<file path="config.mk">
export PLATFORM = asap7
export DESIGN_NAME = led_fsm_multi
export DESIGN_NICKNAME = d
export VERILOG_FILES = /design/src/rtl/led_fsm_multi.sv
export SDC_FILE = /design/constraint.sdc
export NUM_CORES = 1
export LEC_CHECK = 0
export BUFFER_PORTS_ARGS = -buffer_cell BUFx3_ASAP7_75t_R
export CAP_MARGIN = 10
export CORE_MARGIN = 2
export CORE_UTILIZATION = 46
export CORNER = TC
export CTS_BUF_LIST = BUFx8_ASAP7_75t_R
export DETAILED_ROUTE_END_ITERATION = 8
export GPL_TIMING_DRIVEN = 0
export PLACE_DENSITY_LB_ADDON = 0.08
export SLEW_MARGIN = 20
export SYNTH_ARGS = -nofsm -noshare
export SYNTH_HDL_FRONTEND = slang
export SYNTH_SLANG_ARGS = --single-unit
</file>
<file path="constraint.sdc">
# times in ps, capacitances in fF
create_clock -name Clk -period 357 [get_ports Clk]
set_input_delay 71.4 -clock Clk [delete_from_list [all_inputs] [get_ports Clk]]
set_output_delay 71.4 -clock Clk [all_outputs]
set_load 2 [all_outputs]
</file>
<file path="src/rtl/led_fsm_multi.sv">
// led_fsm_multi: N_CH independent push-button LED controllers.
// Each channel synchronises and debounces its button. Each debounced press
// steps the channel through OFF -> ON -> BLINK -> OFF. All blinking channels
// share one prescaler, so they blink in phase.
// Optional build macro: LED_FSM_AUTO_OFF_EN adds a per-channel idle timeout
// that returns ON/BLINK channels to OFF after TIMEOUT cycles without a press.

module led_fsm_multi_ch #(
    parameter int DEB_CYCLES = 16,
    parameter int TIMEOUT    = 100000000
) (
    input  logic       clk,
    input  logic       rst_n,
    input  logic       in_raw,
    input  logic       force_off,
    input  logic       blink_phase_d,
    output logic       led,
    output logic [1:0] state
);
    typedef enum logic [1:0] {
        ST_OFF   = 2'b00,
        ST_ON    = 2'b01,
        ST_BLINK = 2'b10,
        ST_BAD   = 2'b11
    } state_e;

    localparam int            DW       = $clog2(DEB_CYCLES + 1);
    localparam logic [DW-1:0] DEB_LAST = DW'(DEB_CYCLES - 1);

    logic          sync1_q, sync2_q;
    logic          deb_q, deb_d, deb_prev_q;
    logic [DW-1:0] deb_cnt_q, deb_cnt_d;
    state_e        state_q, state_d;
    logic          led_q, led_d;
    logic          press;

    // Debounce: accept a new level only after DEB_CYCLES stable cycles
    always_comb begin
        deb_d     = deb_q;
        deb_cnt_d = '0;
        if (sync2_q != deb_q) begin
            if (deb_cnt_q == DEB_LAST) begin
                deb_d     = sync2_q;
                deb_cnt_d = '0;
            end else begin
                deb_cnt_d = deb_cnt_q + DW'(1);
            end
        end
    end

    // Only the debounced rising edge counts as a press
    assign press = deb_q & ~deb_prev_q;

`ifdef LED_FSM_AUTO_OFF_EN
    localparam int            TW       = $clog2(TIMEOUT + 1);
    localparam logic [TW-1:0] TMO_LAST = TW'(TIMEOUT - 1);

    logic [TW-1:0] tmo_cnt_q, tmo_cnt_d;
    logic          active;
    logic          tmo_hit;

    assign active  = (state_q == ST_ON) || (state_q == ST_BLINK);
    assign tmo_hit = active && (tmo_cnt_q == TMO_LAST);

    // Idle counter: runs only while lit and restarts on any press
    always_comb begin
        tmo_cnt_d = '0;
        if (active && !press && !force_off && !tmo_hit)
            tmo_cnt_d = tmo_cnt_q + TW'(1);
    end

    // Idle counter register
    always_ff @(posedge clk or negedge rst_n) begin
        if (!rst_n) tmo_cnt_q <= '0;
        else        tmo_cnt_q <= tmo_cnt_d;
    end
`else
    // TIMEOUT only matters in the auto-off build
    logic unused_timeout;
    assign unused_timeout = (TIMEOUT > 0);
`endif

    // Next state and LED decode of the next state
    always_comb begin
        state_d = state_q;
        unique case (state_q)
            ST_OFF:   if (press) state_d = ST_ON;
            ST_ON:    if (press) state_d = ST_BLINK;
            ST_BLINK: if (press) state_d = ST_OFF;
            default:  state_d = ST_OFF;
        endcase
`ifdef LED_FSM_AUTO_OFF_EN
        // A press on the timeout edge wins over the timeout
        if (tmo_hit && !press) state_d = ST_OFF;
`endif
        if (force_off) state_d = ST_OFF;

        led_d = 1'b0;
        case (state_d)
            ST_ON:    led_d = 1'b1;
            ST_BLINK: led_d = blink_phase_d;
            default:  led_d = 1'b0;
        endcase
    end

    // Input path, FSM and LED registers
    always_ff @(posedge clk or negedge rst_n) begin
        if (!rst_n) begin
            sync1_q    <= 1'b0;
            sync2_q    <= 1'b0;
            deb_q      <= 1'b0;
            deb_prev_q <= 1'b0;
            deb_cnt_q  <= '0;
            state_q    <= ST_OFF;
            led_q      <= 1'b0;
        end else begin
            sync1_q    <= in_raw;
            sync2_q    <= sync1_q;
            deb_q      <= deb_d;
            deb_prev_q <= deb_q;
            deb_cnt_q  <= deb_cnt_d;
            state_q    <= state_d;
            led_q      <= led_d;
        end
    end

    assign led   = led_q;
    assign state = state_q;
endmodule

module led_fsm_multi #(
    parameter int N_CH       = 4,
    parameter int DEB_CYCLES = 16,
    parameter int BLINK_HALF = 25000000,
    parameter int TIMEOUT    = 100000000
) (
    input  logic              Clk,
    input  logic              Reset,
    input  logic [N_CH-1:0]   IN,
    input  logic              Force_Off,
    output logic [N_CH-1:0]   Led,
    output logic [2*N_CH-1:0] Estado_Salida
);
    localparam int            PW       = $clog2(BLINK_HALF + 1);
    localparam logic [PW-1:0] PRE_LAST = PW'(BLINK_HALF - 1);

    logic [PW-1:0] pre_cnt_q, pre_cnt_d;
    logic          blink_phase_q, blink_phase_d;

    // Free-running prescaler; the phase flips on each wrap
    always_comb begin
        pre_cnt_d     = pre_cnt_q + PW'(1);
        blink_phase_d = blink_phase_q;
        if (pre_cnt_q == PRE_LAST) begin
            pre_cnt_d     = '0;
            blink_phase_d = ~blink_phase_q;
        end
    end

    // Shared blink timebase registers
    always_ff @(posedge Clk or negedge Reset) begin
        if (!Reset) begin
            pre_cnt_q     <= '0;
            blink_phase_q <= 1'b0;
        end else begin
            pre_cnt_q     <= pre_cnt_d;
            blink_phase_q <= blink_phase_d;
        end
    end

    // Channels see the next phase so a registered LED tracks blink_phase_q
    for (genvar c = 0; c < N_CH; c++) begin : g_ch
        led_fsm_multi_ch #(
            .DEB_CYCLES (DEB_CYCLES),
            .TIMEOUT    (TIMEOUT)
        ) u_ch (
            .clk           (Clk),
            .rst_n         (Reset),
            .in_raw        (IN[c]),
            .force_off     (Force_Off),
            .blink_phase_d (blink_phase_d),
            .led           (Led[c]),
            .state         (Estado_Salida[2*c +: 2])
        );
    end
endmodule

</file>
## After elaboration in Yosys (flattened, before gate mapping)

Index checks and enable logic that the tools add are counted.

- Register bits: 74
- Output and inout port bits: 12
- Bits of input ports: 7

- Bitwise operators: 9
- Muxes and demuxes: 34
- Equality and inequality tests: 25
- Reduce and logical (&&, ||, !) cells: 8
- Add/sub/neg operators: 5

Operators with widths:

| kind | number |
|---|---|
| $mux W5 | 8 |
| $mux W2 | 16 |
| $add A25 B1 Y25 const B | 1 |
| $eq A25 B25 Y1 const B | 1 |
| $mux W25 | 1 |
| $pmux W2 S3 | 4 |
| $add A5 B1 Y5 const B | 4 |
| $eq A5 B4 Y1 const B | 4 |
| $eq A2 B1 Y1 const B | 8 |
| $eq A2 B2 Y1 const B | 8 |
| $logic_not A2 Y1 | 4 |
| $pmux W1 S2 | 4 |
| $reduce_and A2 Y1 | 4 |
| $not A1 Y1 | 5 |
| $and A1 B1 Y1 | 4 |
| $ne A1 B1 Y1 | 4 |
| $mux W1 | 1 |

## Logic depth before layout (Yosys ltp)

Gate-level depths: netlist of run 1.

- Word-level depth: 7
- Depth in mapped cells: 6
- Gate-level depth less buffers: 4

## Hierarchy

Synthesis of run 1 repeated with hierarchy kept, for this count alone.

- Cells, all modules: 288
- Area total of the unflattened synthesis: 48.697 um2

Modules (own cells, without submodules):

| module | area an instance (um2) | sequential area each (um2) | instances | cells an instance |
|---|---|---|---|---|
| led_fsm_multi_ch (g_ch[1].u_ch ...) | 7.217 | 4.549 | 3 | 42 |
| led_fsm_multi | 19.843 | 9.856 | 1 | 120 |
| led_fsm_multi_ch (g_ch[0].u_ch) | 7.203 | 4.549 | 1 | 42 |

## Worst setup path after synthesis of run 1

OpenSTA, ideal clock, no wires.

- Path type: register to register
- Start point: register pre_cnt_q[0]
- End point: register pre_cnt_q[23]
- Buffers on the path: 2
- Path slack: 74.1 ps
- Setup time: 18.9 ps
- Stages on the path, launching flop included: 7
- Arrival time: 264.0 ps
- Data required time: 338.1 ps
- Cell sequence: DFFASRHQNx1 -> OR5x1 -> BUFx6f -> OR3x1 -> BUFx6f -> OR3x1 -> XNOR2x2

- Longest elaborated chain between the ends: 2

RTL lines:

| item | line | text |
|---|---|---|
| start: declaration | 147 | `logic [PW-1:0] pre_cnt_q, pre_cnt_d;` |
| start signal: assignment | 166 | `pre_cnt_q <= pre_cnt_d;` |
| $add A25 B1 Y25 / $eq A25 B25 Y1 (equally long branches) | 152, 154 |  |
| $mux W25 (*) | 154 | `if (pre_cnt_q == PRE_LAST) begin` |
| via pre_cnt_d[23] | 147 |  |

The timed path passes the listed nets; every way through them passes the cells marked *.
A chain may end at the register's enable or synchronous reset.

## Worst setup path in the final report of run 1

- Start point: register pre_cnt_q[0]
- End point: register pre_cnt_q[12]

Same word-level chain as after synthesis.

==> results.md, run 1 <==
* Io pins at 19
* Synth area leaders: DFFASRHQNx1 (56%), XOR2x2 (4.5%), OR3x1 (4.0%)
* Fin. max-slew vios at 0
* Setup slack, reg-to-reg at 59 ps
* Area of the mapped netlist at 50.4 µm²
* Fin crit period at 298 ps
* Syn Area/Cell at 0.166 µm²
* Clock Tree Root: BUFx8
* Gr usage total at 4.67%
* Clock edge transition at the registers on the reported setup and hold paths at 16 ps
* Die height at 14.5 µm
* Cts hold-fix bufs at 0
* Share of layout cells above drive strength 1 at 23.7%
* Fraction of registers with async set/reset at 100%
* Global placement routability congestion at 0.529
* Post-synth top area share at 55.6%
* Hold Path Stages at 1
* DRT Pass-1 Iters at 3
* Detailed placement HPWL at 546 µm
* Peak VDD IR at 0.00376 V
* Crit. End Element: flip-flop
* Worst-Margin Slew at 229 ps
* Switching Fraction at 28.4%
* Peak fanout along the critical path at 10
* Clock skew at 3.34 ps
* Vias in the first global route at 2811
* Register bit total from synthesis at 74
* Pwr Density at 6110 nW/µm²
* CP startpoint kind: flip-flop
* Number of diodes at 0
* NetSw at 103 µW
* Req. time, crit path at 404 ps
* Final hold violations at 0
* Critical path data arrival time at 344 ps
* Global Route M3 Usage at 8.76%
* CP Class: flip-flop to flip-flop
* RSZ-0062 raised after global routing: false
* Drt via density at 6.30
* WL final at 770 µm
* Maximum clock insertion buffer count at 2
* Final nets at 413
* Largest net degree at the start of global routing at 75
* Core Area at 106 µm²
* Die area at 209 µm²
* Avg WL per Cell at 1.58 µm
* Global-route wire length before repair at 1290 µm
* Yosys Warn Count at 1
* Layer with the highest usage: M2
* Synth cell types at 30
* Die width at 14.5 µm
* DRC at 0
* Cell count after synthesis at 304
* Count leader, synth: DFFASRHQNx1
* Clock tree from TritonCTS: done
* GR Util M4 at 2.60%
* Clk pwr share at 50.0%
* Register Area at 28.1 µm²
* Max Clk Rate at 3360 MHz
* Yosys top cell by area: DFFASRHQNx1
* Launch point of the worst reg-to-reg path: pre_cnt_q[0]
* End of the worst hold path: g_ch[1].u_ch.sync1_q
* Vias at 3060
* Post-CTS sizing at 0
* Max-slew headroom at 28.4%
* GRT overflow at 0
* H-tree Lvls at 3
* Post-synth top cells: DFFASRHQNx1 (74), INVx1 (42), OR3x1 (23)
* Total negative setup slack at 0 ps
* # setup viols final at 0
* LEAKAGE at 0.0409 µW
* Area Overhead vs Synth at 17.9%
* Placed inst area at 57.4 µm²
* Hold Crit Start: IN[1]
* I/O Buffers at 18
* Pint at 260 µW
* Max cap viols at 0
* Grt M2 use at 10.4%
* Post-synth top flop: DFFASRHQNx1
* Reg2reg end: pre_cnt_q[12]
* Footprint of the multi-input gates at 19.5 µm²
* Post-route antenna net violation count at 0
* Outcome: completed
* Row cnt at 38
* Setup Fix Bufs, Post-CTS at 0
* Sequential area share after synthesis at 55.6%
* Initial DRC Count at 64
* R2R cell count at 6
* Clk Latency, worst-skew pair at 54 ps
* Num CTS Buffers at 9
* Period utilisation layout at 83.4%
* Comb pwr share at 6.2%
* Filler Cells Inserted at 557
* Clock Sink Count at 74
* Initial Util at 47.4%
* Design Area, Final at 59.5 µm²
* Sequential power share at 43.7%
* Hold crit path type: input pin to flip-flop
## area by class of cell
| type | count | area share [%] |
|---|---|---|
| tie cells | 74 | 5.44 |
| repair buffers | 18 | 2.65 |
| well taps | 76 | 3.73 |
| clock inverters | 5 | 0.466 |
| inverters | 42 | 3.09 |
| multi-input cells | 176 | 32.7 |
| clock buffers | 10 | 2.94 |
| plain buffers | 11 | 1.77 |
| flip-flops and latches | 74 | 47.2 |
## per-stage QoR
| stage | total power [µW] | std cells | worst slack [ps] | hold slack (ps) | util (%) |
|---|---|---|---|---|---|
| finish | 363 | 486 | 59.2 | 16.5 | 55.9 |
| global route | 377 | 486 | 52.0 | 12.9 | 55.9 |
| CTS | 367 | 486 | 60.5 | 16.5 | 55.9 |
| detailed placement | 185 | 471 | 63.1 | 47.6 | 54.0 |
| global placement | 185 | 471 | 62.5 | 46.9 | 54.0 |
| floorplan | 177 | 377 | 74.1 | 46.6 | - |
## power by group through the flow
stage / Sequential (µW) / Clock [µW] / Combinational (µW)
after floorplan: 162 / 0 / 15.6
after global placement: 162 / 0 / 22.4
after detailed placement: 162 / 0 / 22.6
after CTS: 159 / 186 / 22.6
after global routing: 159 / 193 / 24.4
final: 159 / 182 / 22.6
## per-layer routing
| metal | up-vias | routed length [µm] |
|---|---|---|
| M2 | 1764 | 321 |
| M4 | 18 | 58 |
| M3 | 110 | 374 |
| M7 | - | 0 |
| M6 | 0 | 0 |
| M5 | 0 | 16 |
| M1 | 1168 | - |
## critical path: stages, from the launching register on
cell         delay [ps]
DFFASRHQNx1          77
OR5x1                56
BUFx6f               25
OR3x1                37
OR3x1                33
BUFx6f               23
OA211x2              38
## state kept, by name, indices dropped and copies added, names as in the netlist
signal / cells
g_ch.u_ch.deb_cnt_q: 20
blink_phase_q: 1
g_ch.u_ch.deb_prev_q: 4
g_ch.u_ch.sync2_q: 4
g_ch.u_ch.sync1_q: 4
g_ch.u_ch.state: 8
g_ch.u_ch.deb_q: 4
pre_cnt_q: 25
g_ch.u_ch.led: 4
## cell usage in the layout (no fill, tap or decap), drive strengths merged
master	count
DFFASRHQN	74
TIEHI	74
INV	47
BUF	39
OR3	24
AND3	20
XOR2	14
OR4	14
NOR2	11
NAND2	10
AND2	10
AND4	10
OAI21	9
AO21	7
OA211	7
AO31	6
OR2	6
NOR3	5
AOI21	5
OR5	5
OA21	4
AND5	3
XNOR2	3
AOI211	1
AOI22	1
OA31	1
## cells by family after synthesis
logic type	after synthesis	synth area share, %
other	1	0.0867
XOR/XNOR	17	5.40
buffers and inverters	53	5.72
flip-flops	74	55.6
AND/OR/NAND/NOR	118	22.5
AO/OA/AOI/OAI	41	10.7
## worst max path at each step
stage | start | end | slack (ps) | cells after the start
floorplan | pre_cnt_q[0] | pre_cnt_q[23] | 74 | 6
global placement | pre_cnt_q[0] | pre_cnt_q[12] | 63 | 6
detailed placement | pre_cnt_q[0] | pre_cnt_q[12] | 63 | 6
CTS | pre_cnt_q[0] | pre_cnt_q[12] | 60 | 6
global route | pre_cnt_q[0] | pre_cnt_q[12] | 52 | 6
finish | pre_cnt_q[0] | pre_cnt_q[12] | 59 | 6
(Power assumes the default switching activity.)
==> run 2: changes to the inputs <==
==> constraint.sdc (replaced) <==
# times in ps, capacitances in fF
create_clock -name Clk -period 250 [get_ports Clk]
set_input_delay 50 -clock Clk [delete_from_list [all_inputs] [get_ports Clk]]
set_output_delay 50 -clock Clk [all_outputs]
set_load 2 [all_outputs]
==> run 2 against run 1 <==
The flow now finishes with violations (setup timing). Critical path type unchanged. First-iteration DRC count increased by 31%. Sequential power rose by 43%. Non-clock buffer count rose by 33.
==> results.md, run 2 (synthesis gave the netlist of run 1 again) <==
* Outcome: finished with violations (was completed)
* Failing checks: setup timing
* Filler Cells Inserted at 537 (was 557)
* Clock Sink Count at 74 (unchanged)
* Maximum clock insertion buffer count at 2 (unchanged)
* Sequential power share at 43.7% (about the same)
* Worst-Margin Slew at 226 ps (was 229 ps)
* Post-route antenna net violation count at 0 (unchanged)
* Hold Crit Start: IN[3] (was IN[1])
* Gr usage total at 4.99% (was 4.67%)
* Req. time, crit path at 297 ps (was 404 ps)
* Clock Tree Root: BUFx8 (unchanged)
* Share of layout cells above drive strength 1 at 30.2% (was 23.7%)
* Hold Path Stages at 2 (was 1)
* I/O Buffers at 18 (unchanged)
* H-tree Lvls at 3 (unchanged)
* Avg WL per Cell at 1.62 µm (was 1.58 µm)
* Clock skew at 3.19 ps (was 3.34 ps)
* DRT Pass-1 Iters at 3 (unchanged)
* Register Area at 28.1 µm² (unchanged)
* Die height at 14.5 µm (unchanged)
* Routed M3 length at 439 µm (was 374 µm)
* Die width at 14.5 µm (unchanged)
* DRC at 0 (unchanged)
* Crit. End Element: flip-flop (unchanged)
* Clk pwr share at 49.8% (was 50.0%)
* Reg2reg end: pre_cnt_q[22] (was pre_cnt_q[12])
* Pwr Density at 8260 nW/µm² (was 6110 nW/µm²)
* Io pins at 19 (unchanged)
* Initial Util at 47.4% (unchanged)
* Final nets at 446 (was 413)
* Footprint of the multi-input gates at 19.6 µm² (was 19.5 µm²)
* Clock tree from TritonCTS: done (unchanged)
* Launch point of the worst reg-to-reg path: pre_cnt_q[1] (was pre_cnt_q[0])
* Dpl cells at 471 (unchanged)
* Number of diodes at 0 (unchanged)
* Comb pwr share at 6.4% (was 6.2%)
* Drt via density at 6.31 (was 6.30)
* Max Clk Rate at 3680 MHz (was 3360 MHz)
* Vias at 3280 (was 3060)
* Initial DRC Count at 84 (was 64)
* NetSw at 156 µW (was 103 µW)
* Pint at 362 µW (was 260 µW)
* CP startpoint kind: flip-flop (unchanged)
* Fin. max-slew vios at 0 (unchanged)
* Setup slack, reg-to-reg at -22 ps (was 59 ps)
* Hold crit path type: input pin to flip-flop (unchanged)
* Clk Latency, worst-skew pair at 54 ps (about the same)
* Fin Hold WS at 12.3 ps (was 16.5 ps)
* R2R cell count at 6 (unchanged)
* Largest net degree at the start of global routing at 75 (unchanged)
* RSZ-0062 raised after global routing: true (was false)
* LEAKAGE at 0.0484 µW (was 0.0409 µW)
* WL final at 844 µm (was 770 µm)
* Max cap viols at 0 (unchanged)
* Global-route wire length before repair at 1380 µm (was 1290 µm)
* Period utilisation layout at 109% (was 83.4%)
* Core Area at 106 µm² (unchanged)
* Fin crit period at 272 ps (was 298 ps)
* Number of flip-flops in the largest register at 25 (unchanged)
* GRT overflow at 0 (unchanged)
* Peak fanout along the critical path at 6 (was 10)
* Switching Fraction at 30.1% (was 28.4%)
* M2 Wirelength at 323 µm (was 321 µm)
* Num CTS Buffers at 9 (unchanged)
* Global placement routability congestion at 0.554 (was 0.529)
* Setup ws final at -21.8 ps (was 59.2 ps)
* Fin cells at 520 (was 486)
* Row cnt at 38 (unchanged)
* Detailed placement HPWL at 549 µm (was 546 µm)
* CP Class: flip-flop to flip-flop (unchanged)
* Peak VDD IR at 0.00353 V (was 0.00376 V)
* # setup viols final at 21 (was 0)
* End of the worst hold path: g_ch[3].u_ch.sync1_q (was g_ch[1].u_ch.sync1_q)
* Max-slew headroom at 29.3% (was 28.4%)
* Routed length on M4 at 61 µm (was 58 µm)
* Critical path data arrival time at 318 ps (was 344 ps)
* Most frequent cells in the layout: DFFASRHQNx1 (74), TIEHIx1 (74), BUFx3 (45) (was DFFASRHQNx1 (74), TIEHIx1 (74), INVx1 (44))
* Reg with most FFs: pre_cnt_q (unchanged)
* Vias in the first global route at 2958 (was 2811)
* Area Overhead vs Synth at 24.3% (was 17.9%)
* Die area at 209 µm² (unchanged)
* Clock edge transition at the registers on the reported setup and hold paths at 16 ps (about the same)
* Final hold violations at 0 (unchanged)
run 2: worst max path at each step:
stage / depth (start not counted) / startpoint / end
after floorplan: 6 / pre_cnt_q[1] / pre_cnt_q[19]
after global placement: 4 / pre_cnt_q[18] / blink_phase_q
after detailed placement: 4 / pre_cnt_q[18] / blink_phase_q
after CTS: 6 / pre_cnt_q[3] / pre_cnt_q[12]
after global routing: 6 / pre_cnt_q[1] / pre_cnt_q[22]
final: 6 / pre_cnt_q[1] / pre_cnt_q[22]
run 2: through the flow:
step	total power, µW	setup TNS, ps	util [%]	setup WS, ps	cell area (µm²)
finish	518	-315	59.0	-21.8	62.7
global route	536	-436	59.0	-26.0	62.7
CTS	521	-395	58.4	-24.4	62.1
detailed placement	264	-676	54.0	-44.1	57.4
global placement	264	-654	54.0	-43.8	57.4
floorplan	253	-334	-	-27.5	53.6
run 2: routing by layer:
metal,global-route usage [%],up-vias,part of all wire [%]
M1,-,1234,-
M2,10.7,1895,38
M3,10.1,129,52
M4,1.68,22,7.2
M5,1.99,0,2.4
M6,0,0,0
M7,0,-,0
run 2: worst max-delay path: stages, from the launching register on:
cell	delay, ps
DFFASRHQNx1	62
OR5x1	53
BUFx6f	22
OR3x1	33
OR3x1	33
BUFx6f	22
OA211x2	38
run 2: repair_timing:
action / in CTS / in global routing
setup buffers: 22 / 7
cloned: 0 / 0
setup endpoints to repair: 23 / 23
gates resized for setup: 6 / 0
hold buffers: 4 / 0
endpoints found under the hold margin: 4 / 0
pin swaps: 14 / 12
run 2: power by group through the flow:
stage	sequential [µW]	combinational, µW	clock [µW]
after detailed placement	232	32.3	0
final	227	33.4	258
after global placement	232	32.0	0
after CTS	227	33.3	261
after global routing	227	35.9	273
after floorplan	231	22.3	0
run 2: area by class of cell:
class                      instances  share of cell area (%)
buffer                            11                    1.70
clock buffer                       9                    2.51
clock inverter                     7                   0.697
inverter                          42                    2.93
multi-input combinational        176                    31.3
sequential                        74                    44.7
tap                               76                    3.53
tie                               74                    5.16
timing repair buffer              51                    7.48
==> run 3: changes to the inputs <==
--- a/config.mk
+++ b/config.mk
@@ -7,6 +7,8 @@
 export LEC_CHECK = 0
 export BUFFER_PORTS_ARGS = -buffer_cell BUFx3_ASAP7_75t_R
 export CAP_MARGIN = 10
+export CELL_PAD_IN_SITES_DETAIL_PLACEMENT = 1
+export CELL_PAD_IN_SITES_GLOBAL_PLACEMENT = 1
 export CORE_MARGIN = 2
 export CORE_UTILIZATION = 46
 export CORNER = TC
==> constraint.sdc (replaced) <==
# times in ps, capacitances in fF
create_clock -name Clk -period 330 [get_ports Clk]
set_input_delay 66 -clock Clk [delete_from_list [all_inputs] [get_ports Clk]]
set_output_delay 66 -clock Clk [all_outputs]
set_load 2 [all_outputs]
==> run 3 against run 2 <==
The run now ends clean. Utilization decreased by 2.2 points. Critical path depth unchanged. Count of clock-buffer cells in the layout unchanged. Flip-flop and latch count unchanged. Via count decreased by 7.0%. Worst setup slack improved by 49 ps. Cell area decreased by 3.7%.
==> results.md, run 3 (synthesis gave the netlist of run 1 again) <==
* Sequential power share at 42.8% (was 43.7%)
* Fin crit period at 303 ps (was 272 ps)
* RSZ-0062 raised after global routing: false (was true)
* DRT Pass-1 Iters at 2 (was 3)
* Post-route antenna net violation count at 0 (unchanged)
* Initial DRC Count at 73 (was 84)
* CP Class: flip-flop to flip-flop (unchanged)
* Final nets at 415 (was 446)
* Core Area at 106 µm² (unchanged)
* Largest net degree at the start of global routing at 75 (unchanged)
* Placed inst area at 57.4 µm² (unchanged)
* Clock skew at 3.31 ps (was 3.19 ps)
* Comb pwr share at 6.8% (was 6.4%)
* Number of diodes at 0 (unchanged)
* Cts hold-fix bufs at 0 (was 4)
* Design Area, Final at 60.4 µm² (was 62.7 µm²)
* Crit-path cells: OR5x1 -> BUFx6f -> OR3x1 -> OR3x1 -> BUFx6f -> OA211x2 (unchanged)
* Filler Cells Inserted at 707 (was 537)
* DRC at 0 (unchanged)
* Period utilisation layout at 91.8% (was 109%)
* Outcome: completed (was finished with violations)
* Register Area at 28.1 µm² (unchanged)
* Hold crit path type: input pin to asynchronous set/reset pin (was input pin to flip-flop)
* I/O Buffers at 18 (unchanged)
* CP startpoint kind: flip-flop (unchanged)
* Die area at 209 µm² (unchanged)
* Vias at 3050 (was 3280)
* # setup viols final at 0 (was 21)
* Clock edge transition at the registers on the reported setup and hold paths at 16 ps (about the same)
* Pint at 278 µW (was 362 µW)
* Area Overhead vs Synth at 19.7% (was 24.3%)
* Crit-path max cell delay at 78 ps (was 62 ps)
* Maximum clock insertion buffer count at 2 (unchanged)
* Avg WL per Cell at 1.67 µm (was 1.62 µm)
* Final hold violations at 0 (unchanged)
* LEAKAGE at 0.0420 µW (was 0.0484 µW)
* Clk Latency, worst-skew pair at 54 ps (about the same)
* Die width at 14.5 µm (unchanged)
* Reg with most FFs: pre_cnt_q (unchanged)
* Global placement routability congestion at 0.541 (was 0.554)
* Io pins at 19 (unchanged)
* Detailed placement HPWL at 604 µm (was 549 µm)
* Most frequent cells in the layout: DFFASRHQNx1 (74), TIEHIx1 (74), INVx1 (43) (was DFFASRHQNx1 (74), TIEHIx1 (74), BUFx3 (45))
* Number of flip-flops in the largest register at 25 (unchanged)
* Vias in the first global route at 3025 (was 2958)
* Clock Tree Root: BUFx8 (unchanged)
* Worst-Margin Slew at 62.7 ps (was 226 ps)
* Gr usage total at 4.94% (was 4.99%)
* Switching Fraction at 30.6% (was 30.1%)
* Power, Total at 401 µW (was 518 µW)
* Clk pwr share at 50.4% (was 49.8%)
* Fin. max-slew vios at 0 (unchanged)
* Critical path data arrival time at 351 ps (was 318 ps)
* Max cap viols at 0 (unchanged)
* Share of layout cells above drive strength 1 at 24.5% (was 30.2%)
* Setup Fix Bufs, Post-CTS at 0 (was 22)
* Num CTS Buffers at 9 (unchanged)
* Peak VDD IR at 0.00322 V (was 0.00353 V)
* Max Clk Rate at 3300 MHz (was 3680 MHz)
* WL final at 819 µm (was 844 µm)
* Clock Sink Count at 74 (unchanged)
* Peak fanout along the critical path at 10 (was 6)
* Total negative setup slack at 0 ps (was -315 ps)
* Crit-path slowest cell: DFFASRHQNx1 (unchanged)
* Footprint of the multi-input gates at 19.5 µm² (was 19.6 µm²)
* Clock tree from TritonCTS: done (unchanged)
* Row cnt at 38 (unchanged)
* Post-CTS sizing at 0 (was 6)
* Crit. End Element: flip-flop (unchanged)
* Req. time, crit path at 378 ps (was 297 ps)
* H-tree Lvls at 3 (unchanged)
* Initial Util at 47.4% (unchanged)
* Pwr Density at 6640 nW/µm² (was 8260 nW/µm²)
* GRT overflow at 0 (unchanged)
* Die height at 14.5 µm (unchanged)
* Max-slew headroom at 80.4% (was 29.3%)
* Drt via density at 6.24 (was 6.31)
* NetSw at 123 µW (was 156 µW)
* Global-route wire length before repair at 1390 µm (was 1380 µm)
* Final Core Density at 56.8% (was 59.0%)
run 3: final timing paths:
kind,startpoint,end,slack (ps),depth (start not counted)
setup / recovery,pre_cnt_q[0],pre_cnt_q[12],27,6
hold / removal,Reset,g_ch[2].u_ch.deb_cnt_q[1],4,1
setup reg to reg,pre_cnt_q[0],pre_cnt_q[12],27,6
hold reg to reg,g_ch[3].u_ch.sync1_q,g_ch[3].u_ch.sync2_q,43,1
max in group asynchronous,Reset,pre_cnt_q[14],239,3
min in group Clk,IN[2],g_ch[2].u_ch.sync1_q,12,1
run 3: worst max-delay path: cells and delay by family, from the launching register on:
family                 cells  cell delay, ps
DFF                        1              78
AOI/OAI and AO/OA          1              39
buffers and inverters      2              47
and+or+nand+nor            3             128
run 3: final cells by class:
cell class                      instances  area share (%)
Buffer                                 11            1.74
Clock buffer                            9            2.61
Clock inverter                          7            1.23
Inverter                               42            3.04
Multi-Input combinational cell        176            32.2
Sequential cell                        74            46.5
Tap cell                               76            3.67
Tie cell                               74            5.36
Timing Repair Buffer                   20            3.67
run 3: power by group through the flow:
stage | combinational, µW | sequential (µW) | clock, µW
after floorplan | 16.9 | 175 | 0
after detailed placement | 24.4 | 176 | 0
after global routing | 29.3 | 172 | 215
after CTS | 24.6 | 172 | 206
after global placement | 24.2 | 175 | 0
final | 27.2 | 172 | 202
run 3: metal layers:
layer | vias up | share of wire (%) | GRT usage, % | wire (µm)
M3 | 93 | 51 | 9.63 | 416
M7 | - | 0 | 0 | 0
M1 | 1173 | - | - | -
M5 | 0 | 2.3 | 1.26 | 19
M4 | 21 | 5.3 | 1.85 | 43
M6 | 0 | 0 | 0 | 0
M2 | 1763 | 42 | 11.4 | 340
run 3: stage by stage:
| step | hold WS [ps] | setup slack [ps] | instances |
|---|---|---|---|
| final | 3.52 | 27.1 | 489 |
| after global routing | 0.732 | 22.8 | 489 |
| after CTS | 10.6 | 29.7 | 487 |
| after detailed placement | 47.4 | 34.1 | 471 |
| after global placement | 46.8 | 35.7 | 471 |
| after floorplan | 44.8 | 47.1 | 377 |
